**src/rtl/audio_clock_ctrl.sv**
```systemverilog
// audio_clock_ctrl: rate-change handshake, sequential divider and bclk/lrclk generator that switches rate only at frame boundaries.
// Optional AUDIO_CLK_MUTE_EN adds mute_in, which freezes the clocks low at the next frame boundary.
module audio_clock_ctrl #(
  parameter int unsigned IN_FREQ = 12288000,
  parameter int unsigned BCLK_PER_FRAME = 64,
  parameter int unsigned DEFAULT_RATE = 48000
) (
  input  logic        clock_in,
  input  logic        reset_n,
`ifdef AUDIO_CLK_MUTE_EN
  input  logic        mute_in,
`endif
  input  logic        rate_req,
  input  logic [31:0] rate_val,
  output logic        rate_ack,
  output logic        busy,
  output logic        error,
  output logic [31:0] lim_out,
  output logic        bclk_out,
  output logic        lrclk_out
);
  localparam int BW = $clog2(BCLK_PER_FRAME);
  localparam logic [47:0] DEF_D = 48'(DEFAULT_RATE) * 48'(2 * BCLK_PER_FRAME);
  localparam logic [31:0] DEF_LIM = 32'(48'(IN_FREQ) / DEF_D - 48'd1);
  localparam logic [BW-1:0] LAST = BW'(BCLK_PER_FRAME - 1);
  localparam logic [BW-1:0] HALF = BW'(BCLK_PER_FRAME / 2);

  typedef enum logic [2:0] {IDLE, CHECK, DIVIDE, WAIT_FRAME, ACK} state_t;
  state_t state, state_d;
  logic [31:0] rate_r, cnt, rem, quo, den;
  logic [4:0] step;
  logic [BW-1:0] bit_cnt, bit_nxt;
  logic [47:0] d;
  logic [32:0] rem_sh;
  logic tick, fall, fb, bad, apply, frozen, fits;

  assign d = 48'(rate_r) * 48'(2 * BCLK_PER_FRAME);
  assign bad = rate_r == 32'd0 || d > 48'(IN_FREQ);
  assign tick = cnt >= lim_out;
  assign fall = tick && bclk_out;
  assign fb = fall && bit_cnt == LAST;
  assign bit_nxt = bit_cnt == LAST ? '0 : bit_cnt + 1'b1;
  assign rem_sh = {rem, quo[31]};
  assign fits = rem_sh >= {1'b0, den};

`ifdef AUDIO_CLK_MUTE_EN
  logic muted;
  assign frozen = muted;
  // a pending limit may also land while the generator is already frozen
  assign apply = state == WAIT_FRAME && (fb || muted);
  always_ff @(posedge clock_in or negedge reset_n)
    if (!reset_n) muted <= 1'b0;
    else muted <= mute_in && (muted || fb);
`else
  assign frozen = 1'b0;
  assign apply = state == WAIT_FRAME && fb;
`endif

  always_comb begin
    state_d = state;
    case (state)
      IDLE:       state_d = rate_req ? CHECK : IDLE;
      CHECK:      state_d = bad ? ACK : DIVIDE;
      DIVIDE:     state_d = step == 5'd31 ? WAIT_FRAME : DIVIDE;
      WAIT_FRAME: state_d = apply ? ACK : WAIT_FRAME;
      ACK:        state_d = rate_req ? ACK : IDLE;
      default:    state_d = IDLE;
    endcase
  end

  always_ff @(posedge clock_in or negedge reset_n)
    if (!reset_n) state <= IDLE;
    else state <= state_d;

  always_ff @(posedge clock_in or negedge reset_n) begin
    if (!reset_n) begin
      busy <= 1'b0;
      rate_ack <= 1'b0;
      error <= 1'b0;
      rate_r <= '0;
      rem <= '0;
      quo <= '0;
      den <= '0;
      step <= '0;
    end else begin
      busy <= state_d inside {CHECK, DIVIDE, WAIT_FRAME};
      rate_ack <= state_d == ACK;
      if (state == IDLE && rate_req) begin
        rate_r <= rate_val;
        error <= 1'b0;
      end
      if (state == CHECK) begin
        error <= bad;
        rem <= '0;
        quo <= IN_FREQ;
        den <= d[31:0];
        step <= '0;
      end
      // restoring division: dividend bits shift out of quo as quotient bits shift in
      if (state == DIVIDE) begin
        rem <= fits ? 32'(rem_sh - {1'b0, den}) : rem_sh[31:0];
        quo <= {quo[30:0], fits};
        step <= step + 5'd1;
      end
    end
  end

  always_ff @(posedge clock_in or negedge reset_n) begin
    if (!reset_n) begin
      lim_out <= DEF_LIM;
      cnt <= '0;
      bit_cnt <= '0;
      bclk_out <= 1'b0;
      lrclk_out <= 1'b0;
    end else begin
      if (!frozen) begin
        cnt <= tick ? '0 : cnt + 32'd1;
        bclk_out <= bclk_out ^ tick;
        if (fall) begin
          bit_cnt <= bit_nxt;
          lrclk_out <= bit_nxt == HALF ? 1'b1 : bit_nxt == '0 ? 1'b0 : lrclk_out;
        end
      end
      if (apply) begin
        lim_out <= quo - 32'd1;
        cnt <= '0;
      end
    end
  end
endmodule
```
**config.mk**
```make
export PLATFORM = asap7
export DESIGN_NAME = audio_clock_ctrl
export DESIGN_NICKNAME = d
export VERILOG_FILES = /design/src/rtl/audio_clock_ctrl.sv
export SDC_FILE = /design/constraint.sdc
export NUM_CORES = 1
export LEC_CHECK = 0
export ABC_AREA = 1
export BUFFER_PORTS_ARGS = -buffer_cell BUFx4_ASAP7_75t_R
export CORE_MARGIN = 2
export CORE_UTILIZATION = 68
export CORNER = BC
export CTS_BUF_LIST = BUFx4_ASAP7_75t_R BUFx8_ASAP7_75t_R
export CTS_CLUSTER_DIAMETER = 50
export DETAILED_ROUTE_END_ITERATION = 8
export GPL_TIMING_DRIVEN = 0
export PLACE_DENSITY = 0.95
export SLEW_MARGIN = 10
export SYNTH_ARGS = -nofsm -noshare
export SYNTH_HDL_FRONTEND = slang
export SYNTH_SLANG_ARGS = --single-unit
```
**constraint.sdc**
```tcl
# times in ps, capacitances in fF
create_clock -name clock_in -period 774 [get_ports clock_in]
set_input_delay 0 -clock clock_in [delete_from_list [all_inputs] [get_ports clock_in]]
set_output_delay 0 -clock clock_in [all_outputs]
set_load 10 [all_outputs]
```
### Word level (Yosys, flattened, before mapping)

Cells that the tools add are included.

| word-level totals | value |
|---|---|
| register bits after elaboration | 204 |
| bits of input ports | 35 |
| output and inout port bits | 37 |

| cells by class | value |
|---|---|
| $add $sub $neg | 5 |
| order comparisons | 3 |
| eq/ne operators | 11 |
| mux-type cells | 20 |
| bitwise operators | 1 |
| reduce and logical (&&, ||, !) cells | 13 |

Operator list:

| kind | count |
|---|---|
| $mux 32 | 7 |
| $gt 39x24->1 const B | 1 |
| $ge 33x32->1 | 1 |
| $add 32x1->32 const B | 1 |
| $ge 32x32->1 | 1 |
| $logic_not 32->1 | 1 |
| $sub 32x1->32 const B | 1 |
| $sub 32x32->32 | 1 |
| $pmux 3 s5 | 1 |
| $eq 3x2->1 const B | 4 |
| $eq 6x6->1 const B | 2 |
| $mux 5 | 2 |
| $mux 3 | 3 |
| $add 6x1->6 const B | 1 |
| $eq 3x1->1 const B | 2 |
| $eq 3x3->1 const B | 2 |
| $logic_not 6->1 | 1 |
| $mux 1 | 6 |
| $mux 6 | 1 |
| $reduce_bool 2->1 | 3 |
| $add 5x1->5 const B | 1 |
| $eq 5x5->1 const B | 1 |
| $logic_and 1x1->1 | 4 |
| $logic_not 3->1 | 1 |
| 4 further kinds | 4 |

### Depth between registers and ports, before layout

Gate-level depths: netlist of run 1.

| logic depth | value |
|---|---|
| depth in word-level cells | 8 |
| mapped depth | 15 |
| depth with buffers taken out | 15 |

### Least setup slack after synthesis of run 1

No wires, ideal clock.

| timing | value |
|---|---|
| kind | register to register |
| start point | register lim_out[6] |
| end point | register lim_out[30] |
| library setup time | 15.1 ps |
| arrival time | 266.7 ps |
| setup slack | 492.1 ps |
| stages on the path, launching flop included | 15 |
| clock period less this slack | 281.9 ps |
| cells stage by stage | DFFASRHQNx1 -> INVx1 -> NAND2x1 -> AND3x2 -> INVx2 -> NOR2x1 -> AND2x2 -> OAI21x1 -> AOI21x1 -> OAI21x1 -> NOR2x2 -> NAND2x2 -> BUFx6f -> NAND2x2 -> OAI21x1 |

| between the ends | value |
|---|---|
| cells in the longest elaborated chain, start to end | 4 |

RTL lines:

| what | line | RTL |
|---|---|---|
| from (decl) | 18 | `output logic [31:0] lim_out,` |
| from (signal assigned) | 125 | `lim_out <= quo - 32'd1;` |
| $ge 32x32->1 | 39 | `assign tick = cnt >= lim_out;` |
| $logic_and 1x1->1 | 40 | `assign fall = tick && bclk_out;` |
| $logic_and 1x1->1 | 41 | `assign fb = fall && bit_cnt == LAST;` |
| $logic_and 1x1->1 | 56 | `assign apply = state == WAIT_FRAME && fb;` |

Every way passes these cells.
A chain may end at the register's enable or synchronous reset.

### Worst setup path after layout of run 1

| timing | value |
|---|---|
| start point | register den[19] |
| end point | register rem[31] |

| between the ends | value |
|---|---|
| cells in the longest elaborated chain, start to end | 3 |
| elaborated cells between the ends (all ways) | 4 |

RTL lines:

| what | line | RTL |
|---|---|---|
| from (decl) | 30 | `logic [31:0] rate_r, cnt, rem, quo, den;` |
| from (signal assigned) | 96 | `den <= d[31:0];` |
| $sub 32x32->32 or $ge 33x32->1 (tied branches) | 101, 44 |  |
| $mux 32 (*) | 101 | `rem <= fits ? 32'(rem_sh - {1'b0, den}) : rem_sh[31:0];` |
| $mux 32 (*) | 100 | `if (state == DIVIDE) begin` |
| to (signal assigned) | 101 |  |
| to (decl) | 30 |  |

Mark *: on every way between the ends. The rest lies on a longest branch, timed or not.

==> summary.md, run 1 <==
| Metric | Value |
|---|---|
| Status | complete, but fails checks |
| Failing checks | hold timing |
| Setup bufs post-CTS | 0 |
| Vias in the first global route | 12553 |
| Total of max-cap violations | 0 |
| Critical path type | reg2reg |
| Pre-antenna DRT Iters | 4 |
| Leak | 121 nW |
| Worst Path Arrival | 359 ps |
| RSZ-0062 raised after global routing | false |
| Fin crit share | 39.5% |
| Worst path max stage delay | 53 ps |
| Critical Path RT | 828 ps |
| Max Freq | 3.27 GHz |
| DR WL/cell | 2.07 µm |
| M2 track demand over resource | 23.5% |
| Crit-path most repeated cell | NAND2x1 |
| Clk Latency, worst-skew pair | 74 ps |
| Clk root buf | BUFx4 |
| Fin nets | 1807 |
| Hold Path Class | in2async |
| HPWL after detailed placement | 2.62 mm |
| Synthesized area | 180 µm² |
| Core ar. | 258 µm² |
| Yosys reg bits | 203 |
| Synth warnings | 1 |
| H-tree lvl count | 1 |
| Final min period | 306 ps |
| Num CTS Buffers | 24 |
| Design Area, Final | 219 µm² |
| Relative slew slack | 4.46% |
| Bufs on Longest Clock Path | 3 |
| Area delta synth->final | 21.5% |
| Clock Skew | 7.66 ps |
| First-pass GRT wire length | 6.30 mm |
| Cells after synthesis | 1304 |
| Vias | 13485 |
| Final setup fails | 0 |
| Hold slack | -0.264 ps |
| Synth Area per Inst | 0.138 µm² |
| Routing usage on M4 | 2.41% |
| Startpoint types | flop |
| Initial core utilization | 69.9% |
| Area leader, netlist | DFFASRHQNx1 |
| Grt M3 use | 26.9% |
| Top delay family on crit path | simple AND/OR/NAND/NOR gates |
| Worst r2r dst | rem[31]$_DFFE_PN0P_ |
| GR Overflow Total | 0 |
| Synth unique cells | 43 |
| Share of Yosys cell area claimed by the top area cell type | 42.7% |
| Post-Route WL | 3.95 mm |
| Routability Congestion | 0.590 |
| Slowest CP cell | DFFASRHQNx1 |
| Crit. End Element | flop |
| Post-CTS Resized | 0 |
| Buf/Inv on CP | 5 |
| Dominant cells by area after synthesis | DFFASRHQNx1 43%, NOR2x1 6.8%, AO21x1 6.5%, NAND2x1 5.6%, INVx1 4.4% |
| Clock Pin Slew Worst Setup and Hold Paths | 12 ps |
| Cell Rows | 59 |
| Critical-path cell list | INVx1 > NAND2x1 > NAND2x1 > INVx2 > NAND2x1 > OA21x2 > INVx1 > AO21x1 > AND2x2 > NOR2x2 > NAND2x2 > INVx4 > BUFx6f > AO21x1 > OAI21x1 |
| Share of layout cells above drive strength 1 | 29.5% |
| Final hold viol count | 1 |
| Largest net degree at the start of global routing | 81 |
| Ys flop type | DFFASRHQNx1 |
| Setup TNS | 0 ps |
| Seq/Total Area, Yosys | 42.7% |
| Clock sink count | 203 |
| Die Area | 412 µm² |
| DRC | 0 |
| Worst-Margin Slew | 306 ps |
| Worst r2r src | den[19]$_DFFE_PN0P_ |
| VDD IR max | 0.00304 V |
| Final Util | 84.9% |
| Worst R2R Setup Slack | 468 ps |
| Crit Path Max Fanout | 10 |
| I/O Buffers | 71 |
| Die width | 20.3 µm |
| Starting DRT DRC Count | 418 |
| Die Height | 20.3 µm |
| Total Power | 1.25 mW |
| Power per Cell Area | 5710 nW/µm² |
| Count of pins over their slew limit | 0 |
| GRT busiest layer | M3 |
| Antenna fix cells | 0 |
| Post-route ant nets | 0 |
| Asr flop ratio synth | 100% |
| R2R cell count | 15 |
| Area post-placement | 201 µm² |
| Ports | 72 |
| CTS tree | built |
| Total GRT Usage | 11.4% |
| Post-DR vias/cell | 7.08 |
==> timing repair <==
action | CTS | global route
hold buffers | 164 | 2
hold endpoints to repair | 237 | 2
setup endpoints to repair | 0 | 0
==> Yosys cell counts, types with 5 or more instances <==
cell type,instances
AOI22x1,12
AND3x1,62
XOR2x2,42
MAJx2,7
BUFx2,30
NAND3x1,9
OAI22x1,19
OR4x1,12
DFFASRHQNx1,203
INVx1,181
NAND2x2,13
NOR2x2,5
NAND2x1,115
AOI21x1,37
AO22x1,35
OAI21x1,63
BUFx3,6
NOR2x1,141
NOR3x1,10
OA21x2,30
XNOR2x2,23
OR2x2,7
AO21x1,135
AND2x2,46
INVx2,18
==> layer usage <==
layer / wire length (µm) / up-vias
M1: - / 4978
M2: 1160 / 7327
M3: 2200 / 1059
M4: 466 / 121
M5: 113 / 0
M6: 0 / 0
M7: 0 / -
==> cell type report <==
cell class	count	area [µm²]
Multi-Input combinational cell	852	90.1
Sequential cell	203	77.0
Fill cell	998	39.0
Timing Repair Buffer	239	20.0
Inverter	203	9.27
Tie cell	203	8.88
Clock buffer	41	6.37
Buffer	45	4.02
Tap cell	118	3.44
Clock inverter	1	0.0729
==> tightest hold or removal path: stages <==
cell and delay (ps):
BUFx2 10, BUFx2 11, BUFx2 12, BUFx5 14
BUFx2 56
==> metrics by stage <==
stage	hold WS (ps)	worst slack [ps]	cells
final	-0.264	468	1905
after global routing	2.70	457	1905
after CTS	0.236	469	1903
after detailed placement	8.13	473	1697
after global placement	20.3	476	1695
after floorplan	-25.8	492	1506
==> worst max-delay path by stage <==
stage | startpoint | endpoint | cells after the start
3_5_place_dp | cnt[29]$_DFF_PN0_ | lim_out[30]$_DFFE_PN0P_ | 14
3_3_place_gp | cnt[29]$_DFF_PN0_ | lim_out[30]$_DFFE_PN0P_ | 14
4_1_cts | cnt[29]$_DFF_PN0_ | lim_out[9]$_DFFE_PN0P_ | 13
5_1_grt | cnt[29]$_DFF_PN0_ | lim_out[9]$_DFFE_PN0P_ | 13
6_report | den[19]$_DFFE_PN0P_ | rem[31]$_DFFE_PN0P_ | 15
2_1_floorplan | lim_out[6]$_DFFE_PN0P_ | lim_out[30]$_DFFE_PN0P_ | 14
==> power breakdown <==
part	switching, mW	internal (mW)
clock network	0.141	0.208
registers	0.0622	0.352
logic	0.262	0.226
==> registers in the layout (all words and copies together), names as in the netlist, 5 cells and up <==
| register | count |
|---|---|
| rate_r | 32 |
| cnt | 32 |
| step | 5 |
| rem | 32 |
| quo | 32 |
| bit_cnt | 6 |
| den | 25 |
| lim_out | 32 |
==> logic make-up after synthesis <==
logic type / after synthesis / synth area share, %
AOI/OAI and AO/OA: 343 / 20.7
DFF: 203 / 42.7
and+or+nand+nor: 436 / 22.9
other: 1 / 0.0242
xor gates and xnor gates: 65 / 5.78
buffers and inverters: 248 / 7.37
adders and majority gates: 8 / 0.622
==> placed cells by master, fill, tap and decap left out, types with 35 or more instances in the layout <==
master,synthesis,routed
AND2x2,46,46
AND3x1,62,62
AO21x1,135,135
AO22x1,35,35
AOI21x1,37,37
BUFx2,30,196
BUFx4,0,81
DFFASRHQNx1,203,203
INVx1,181,181
NAND2x1,115,115
NOR2x1,141,141
OAI21x1,63,63
TIEHIx1,1,203
XOR2x2,42,42
No activity file was read; power rests on OpenSTA's default activity.
==> inputs of run 2 (changes only) <==
CORE_UTILIZATION = 57   (was 68)
PLACE_DENSITY = 0.9   (was 0.95)
clock period = 250 ps   (was 774 ps; I/O delays follow)
==> run 2 against run 1 <==
Net effect:
- the flow finishes with violations (hold timing, setup timing)
- combinational power grew to 3.2 times the previous value
- non-clock buffer count grew 96
- sequential share of layout area shrank 1.9 points
- critical path depth shrank 1
- core utilization shrank 10 points
- worst setup slack lost 500 ps
- sequential cell count is the same
- via count grew 5.3%
- clock power grew to 2.8 times the previous value
- fmax grew 7.4%
- clock skew shrank 1.4 ps
- cell count grew 5.5%
- critical path type unchanged
- highest routed layer is now M7
==> summary.md, run 2 (synthesized netlist as in run 1, its figures left out) <==
| Metric | Value |
|---|---|
| Status | complete, but fails checks (unchanged) |
| Failing checks | hold timing, setup timing (was hold timing) |
| Hold Path Class | in2async (unchanged) |
| Total GRT Usage | 10.3% (was 11.4%) |
| Clk root buf | BUFx4 (unchanged) |
| Startpoint types | flop (unchanged) |
| Worst path max stage delay | 56 ps (was 53 ps) |
| Final min period | 285 ps (was 306 ps) |
| Critical Path RT | 315 ps (was 828 ps) |
| Final hold viol count | 4 (was 1) |
| Vias | 14205 (was 13485) |
| Post-DR vias/cell | 7.07 (was 7.08) |
| Setup WS post-layout | -34.6 ps (was 468 ps) |
| # fillers | 1224 (was 998) |
| Cell Rows | 65 (was 59) |
| First-pass GRT wire length | 6.57 mm (was 6.30 mm) |
| Worst-Margin Slew | 232 ps (was 306 ps) |
| Die width | 21.8 µm (was 20.3 µm) |
| Sw frac | 38.3% (was 37.2%) |
| Total of max-cap violations | 0 (unchanged) |
| Routability Congestion | 0.603 (was 0.590) |
| Power per Cell Area | 16400 nW/µm² (was 5710 nW/µm²) |
| Largest net degree at the start of global routing | 75 (was 81) |
| Num CTS Buffers | 23 (was 24) |
| Ports | 72 (unchanged) |
| Total Power | 3.82 mW (was 1.25 mW) |
| Critical-path cell list | INVx1 > NOR2x1 > OR4x1 > AO21x1 > NOR3x1 > NAND2x1 > AOI21x1 > OAI21x1 > BUFx3 > NOR2x2 > NAND2x2 > BUFx6f > NAND2x1 > OAI21x1 (was INVx1 > NAND2x1 > NAND2x1 > INVx2 > NAND2x1 > OA21x2 > INVx1 > AO21x1 > AND2x2 > NOR2x2 > NAND2x2 > INVx4 > BUFx6f > AO21x1 > OAI21x1) |
| I/O Buffers | 71 (unchanged) |
| Post-Route WL | 4.26 mm (was 3.95 mm) |
| Clock sink count | 203 (unchanged) |
| Psw | 1.46 mW (was 0.465 mW) |
| H-tree lvl count | 1 (unchanged) |
| Pre-antenna DRT Iters | 4 (unchanged) |
| GR Overflow Total | 0 (unchanged) |
| Clk Latency, worst-skew pair | 73 ps (was 74 ps) |
| Post-route ant nets | 0 (unchanged) |
| Area delta synth->final | 28.6% (was 21.5%) |
| Slowest CP cell | DFFASRHQNx1 (unchanged) |
| Post-place setup slack | -52.3 ps (was 473 ps) |
| Relative slew slack | 27.4% (was 4.46%) |
| Share of layout cells above drive strength 1 | 35.5% (was 29.5%) |
| Clock Pin Slew Worst Setup and Hold Paths | 13 ps (was 12 ps) |
| DR WL/cell | 2.12 µm (was 2.07 µm) |
| Crit path launch | cnt[26]$_DFF_PN0_ (was den[19]$_DFFE_PN0P_) |
| Initial core utilization | 58.0% (was 69.9%) |
| Crit. End Element | flop (unchanged) |
| Most frequent cells in the layout | 203 x DFFASRHQNx1, 203 x TIEHIx1, 188 x BUFx2 (was 203 x DFFASRHQNx1, 203 x TIEHIx1, 196 x BUFx2) |
| Vias in the first global route | 12965 (was 12553) |
| Starting DRT DRC Count | 357 (was 418) |
| RSZ-0062 raised after global routing | true (was false) |
| Worst Path Arrival | 350 ps (was 359 ps) |
| Clock Skew | 6.28 ps (was 7.66 ps) |
| Count of pins over their slew limit | 0 (unchanged) |
| Worst r2r src | cnt[26]$_DFF_PN0_ (was den[19]$_DFFE_PN0P_) |
| CTS tree | built (unchanged) |
| Hold slack | -6.61 ps (was -0.264 ps) |
| Die Height | 21.8 µm (was 20.3 µm) |
| Pint | 2.35 mW (was 0.786 mW) |
| Power share of the sequential group | 33.4% (was 33.1%) |
| VDD IR max | 0.00667 V (was 0.00304 V) |
| Setup TNS | -1893 ps (was 0 ps) |
| HPWL after detailed placement | 2.61 mm (was 2.62 mm) |
| Fin nets | 1902 (was 1807) |
| DRC | 0 (unchanged) |
| Bufs on Longest Clock Path | 3 (unchanged) |
| Antenna fix cells | 0 (unchanged) |
| Max Freq | 3.51 GHz (was 3.27 GHz) |
| Layout Cells excl Fill | 2009 (was 1905) |
| Final setup fails | 100 (was 0) |
| Critical path type | reg2reg (unchanged) |
| Leak | 141 nW (was 121 nW) |
| Core ar. | 311 µm² (was 258 µm²) |
| Placed insts | 1709 (was 1697) |
| Die Area | 475 µm² (was 412 µm²) |
| Fin crit share | 114% (was 39.5%) |
| Clock share of power | 25.5% (was 27.9%) |
| Crit Path Max Fanout | 8 (was 10) |
| Logic gate share of total power | 41.2% (was 39.0%) |
==> run 2: per-stage QoR <==
stage | area [µm²] | utilization, %
2_1_floorplan | 190 | -
3_3_place_gp | 201 | 64.6
3_5_place_dp | 201 | 64.8
4_1_cts | 229 | 73.5
5_1_grt | 232 | 74.6
6_report | 232 | 74.6
==> run 2: worst max-delay path, delay by kind of cell (launching register included) <==
family,cells,cell delay (ps)
buffers and inverters,3,54
DFF,1,56
and+or+nand+nor,7,96
AOI/OAI and AO/OA,4,63
==> run 2: metal layers <==
metal	wire length, µm	share of wire (%)	vias to the layer above	global-route usage, %
M7	3	0.070	-	0.0708
M6	2	0.047	2	0.0515
M5	121	2.8	2	1.89
M4	464	11	107	2.11
M3	2370	55	1100	24.0
M2	1310	31	7831	21.4
M1	-	-	5163	-
==> run 2: what timing repair did <==
action                                  CTS  global route
cloned                                    5             2
pin swaps                                39            32
setup buffers                            69            27
gates resized for setup                  74            27
endpoints found under the hold margin   163             0
endpoints found under the setup margin  101           102
hold buffers                            161             0
==> run 2: power by group through the flow <==
stage                     Combinational (mW)  Sequential, mW  Clock (mW)
after global routing                    1.62            1.28        1.01
after detailed placement                1.30            1.28           0
after CTS                               1.51            1.25       0.965
after global placement                  1.28            1.28           0
after floorplan                         1.14            1.25           0
final                                   1.57            1.27       0.971
==> run 2: final timing paths <==
check	to	cells past startpoint	slack, ps
setup / recovery	lim_out[27]$_DFFE_PN0P_	14	-35
hold / removal	cnt[8]$_DFF_PN0_	4	-7
setup reg to reg	lim_out[27]$_DFFE_PN0P_	14	-35
hold reg to reg	error$_DFFE_PN0P_	1	38
max in group asynchronous	den[28]$_DFFE_PN0P_	6	93
min in group clock_in	rate_r[12]$_DFFE_PN0P_	7	3
==> run 2: final cells by class <==
type / count / area [µm²] / area share (%)
Multi-Input combinational cell: 852 / 92.4 / 39.8
Sequential cell: 203 / 77.0 / 33.2
Timing Repair Buffer: 337 / 30.2 / 13.0
Inverter: 203 / 9.65 / 4.16
Tie cell: 203 / 8.88 / 3.83
Clock buffer: 33 / 5.19 / 2.24
Buffer: 43 / 4.56 / 1.97
Tap cell: 130 / 3.79 / 1.63
Clock inverter: 5 / 0.321 / 0.138
==> inputs of run 3 (changes only) <==
CORE_MARGIN = default   (was 2)
PLACE_DENSITY = 0.8   (was 0.9)
SETUP_SLACK_MARGIN = 20.0   (was default)
==> run 3 against run 2 <==
Net effect:
- the run ends with setup timing unresolved
- clock skew grew 0.51 ps
- core utilization is 0.53 points higher
- design area up 0.70%
==> summary.md, run 3 (synthesized netlist as in run 1, its figures left out) <==
| Metric | Value |
|---|---|
| Wire length on M2 | 1.24 mm (was 1.31 mm) |
| Post-route ant nets | 0 (unchanged) |
| DRC | 0 (unchanged) |
| Total GRT Usage | 12.0% (was 10.3%) |
| Max Used Layer | M5 (was M7) |
| Fin crit share | 112% (was 114%) |
| DR WL/cell | 1.91 µm (was 2.12 µm) |
| Initial core utilization | 58.0% (unchanged) |
| Die width | 19.8 µm (was 21.8 µm) |
| Crit Path Max Fanout | 3 (was 8) |
| Worst hold endpoint | rate_r[14]$_DFFE_PN0P_ |
| Post-place setup slack | -54.0 ps (was -52.3 ps) |
| Layout Cells excl Fill | 2026 (was 2009) |
| Final Util | 75.1% (was 74.6%) |
| Fin nets | 1918 (was 1902) |
| Starting DRT DRC Count | 284 (was 357) |
| Routability Congestion | 0.575 (was 0.603) |
| Bufs on Longest Clock Path | 3 (unchanged) |
| VDD IR max | 0.00602 V (was 0.00667 V) |
| H-tree lvl count | 1 (unchanged) |
| Share of layout cells above drive strength 1 | 35.4% (was 35.5%) |
| DR WL M4 | 381 µm (was 464 µm) |
| Power per Cell Area | 16300 nW/µm² (was 16400 nW/µm²) |
| Post-DR vias/cell | 6.74 (was 7.07) |
| Clock Skew | 6.79 ps (was 6.28 ps) |
| Vias | 13649 (was 14205) |
| Worst R2R Setup Slack | -30 ps (was -35 ps) |
| # fillers | 1436 (was 1224) |
| Leak | 144 nW (was 141 nW) |
| Startpoint types | flop (unchanged) |
| Area delta synth->final | 29.5% (was 28.6%) |
| Final setup fails | 100 (unchanged) |
| Post-Route WL | 3.87 mm (was 4.26 mm) |
| Clk root buf | BUFx4 (unchanged) |
| Most frequent cells in the layout | 203 x DFFASRHQNx1, 203 x TIEHIx1, 191 x BUFx2 (was 203 x DFFASRHQNx1, 203 x TIEHIx1, 188 x BUFx2) |
| RSZ-0062 raised after global routing | true (unchanged) |
| Die Height | 19.8 µm (was 21.8 µm) |
| Hold depth | 7 |
| Design Area, Final | 234 µm² (was 232 µm²) |
| R2R cell count | 13 (was 14) |
| Die Area | 392 µm² (was 475 µm²) |
| Total of max-cap violations | 0 (unchanged) |
| Final hold viol count | 0 (was 4) |
| Relative slew slack | 38.2% (was 27.4%) |
| HPWL after detailed placement | 2.50 mm (was 2.61 mm) |
| Clock Pin Slew Worst Setup and Hold Paths | 12 ps (was 13 ps) |
| Vias in the first global route | 12730 (was 12965) |
| Clk Latency, worst-skew pair | 73 ps (about the same) |
| HP Start | rate_val[14] |
| Pre-antenna DRT Iters | 4 (unchanged) |
| Max Freq | 3.57 GHz (was 3.51 GHz) |
| Antenna fix cells | 0 (unchanged) |
| Worst r2r dst | bit_cnt[5]$_DFFE_PN0P_ (was lim_out[27]$_DFFE_PN0P_) |
| Critical path type | reg2reg (unchanged) |
| I/O Buffers | 71 (unchanged) |
| Crit path launch | cnt[26]$_DFF_PN0_ (unchanged) |
| Worst Path Arrival | 337 ps (was 350 ps) |
| Core ar. | 311 µm² (unchanged) |
| Failing checks | setup timing (was hold timing, setup timing) |
| CTS tree | built (unchanged) |
| Setup WS post-layout | -30.1 ps (was -34.6 ps) |
| Count of pins over their slew limit | 0 (unchanged) |
| Largest net degree at the start of global routing | 85 (was 75) |
| Ports | 72 (unchanged) |
| Cell Rows | 65 (unchanged) |
| Worst-Margin Slew | 198 ps (was 232 ps) |
| Total Power | 3.80 mW (was 3.82 mW) |
| GR Overflow Total | 0 (unchanged) |
| Area post-placement | 202 µm² (was 201 µm²) |
| Status | complete, but fails checks (unchanged) |
| Num CTS Buffers | 24 (was 23) |
| Crit. End Element | flop (unchanged) |
| Final min period | 280 ps (was 285 ps) |
| Placed insts | 1709 (unchanged) |
| First-pass GRT wire length | 6.16 mm (was 6.57 mm) |
| Detail Route M3 WL | 2.18 mm (was 2.37 mm) |
| Worst r2r src | cnt[26]$_DFF_PN0_ (unchanged) |
| Critical Path RT | 307 ps (was 315 ps) |
| Clock sink count | 203 (unchanged) |
| Hold Path Class | in2reg (was in2async) |
-- run 3: cell count changes in the layout (fill, tap and decap cells not counted), sizes merged --
| cell | before | now |
|---|---|---|
| INV | 208 | 206 |
| BUF | 413 | 432 |
-- run 3: critical path, cell delays in order, from the launching register on --
cell and delay, ps:
DFFASRHQNx1 53, INVx1 13, NOR2x1 8, OR4x1 31, AO21x1 20, NOR3x1 13
NAND2x1 11, AOI21x1 17, OAI21x1 18, BUFx3 21, BUFx6f 13, INVx4 5
AND2x4 14, XOR2x2 23
-- run 3: timing repair --
item | in CTS | in global routing
gates cloned | 7 | 1
pin swaps | 51 | 18
endpoints found under the hold margin | 237 | 0
setup endpoints to repair | 105 | 111
hold buffers | 165 | 0
setup buffers | 79 | 25
gates resized for setup | 79 | 14
-- run 3: through the flow --
| step | TNS (ps) | hold WS, ps |
|---|---|---|
| floorplan | -910 | -25.8 |
| global placement | -3060 | 20.2 |
| detailed placement | -3309 | 11.5 |
| CTS | -1568 | 0.316 |
| global route | -2371 | 1.20 |
| finish | -1637 | 2.84 |
-- run 3: area by class of cell --
type	instances	area (µm²)	share of cell area [%]
buffer	45	5.02	2.15
clock buffer	37	5.67	2.43
clock inverter	3	0.219	0.0936
inverter	203	9.72	4.16
multi-input combinational	852	91.7	39.2
sequential	203	77.0	32.9
tap	130	3.79	1.62
tie	203	8.88	3.80
timing repair buffer	350	31.7	13.6
-- run 3: where the power goes --
group / leakage [nW] / internal (mW) / switching [mW]
Combinational: 117 / 0.716 / 0.811
Sequential: 21.3 / 1.09 / 0.173
Clock: 4.94 / 0.577 / 0.432
Total: 144 / 2.38 / 1.42
-- run 3: worst max path at each step --
stage | endpoint | slack, ps | cells past startpoint
floorplan | lim_out[25]$_DFFE_PN0P_ | -23 | 15
CTS | lim_out[4]$_DFFE_PN0P_ | -30 | 15
global route | lim_out[1]$_DFFE_PN0P_ | -36 | 13
detailed placement | lim_out[30]$_DFFE_PN0P_ | -54 | 14
finish | bit_cnt[5]$_DFFE_PN0P_ | -30 | 13
global placement | lim_out[30]$_DFFE_PN0P_ | -51 | 14
-- run 3: routing by layer --
metal  track usage, %  vias up
M1                  -     5197
M3               28.4      809
M4               2.13       83
M5               1.73        0
M6                  0        0
M2               25.3     7560
M7                  0        -
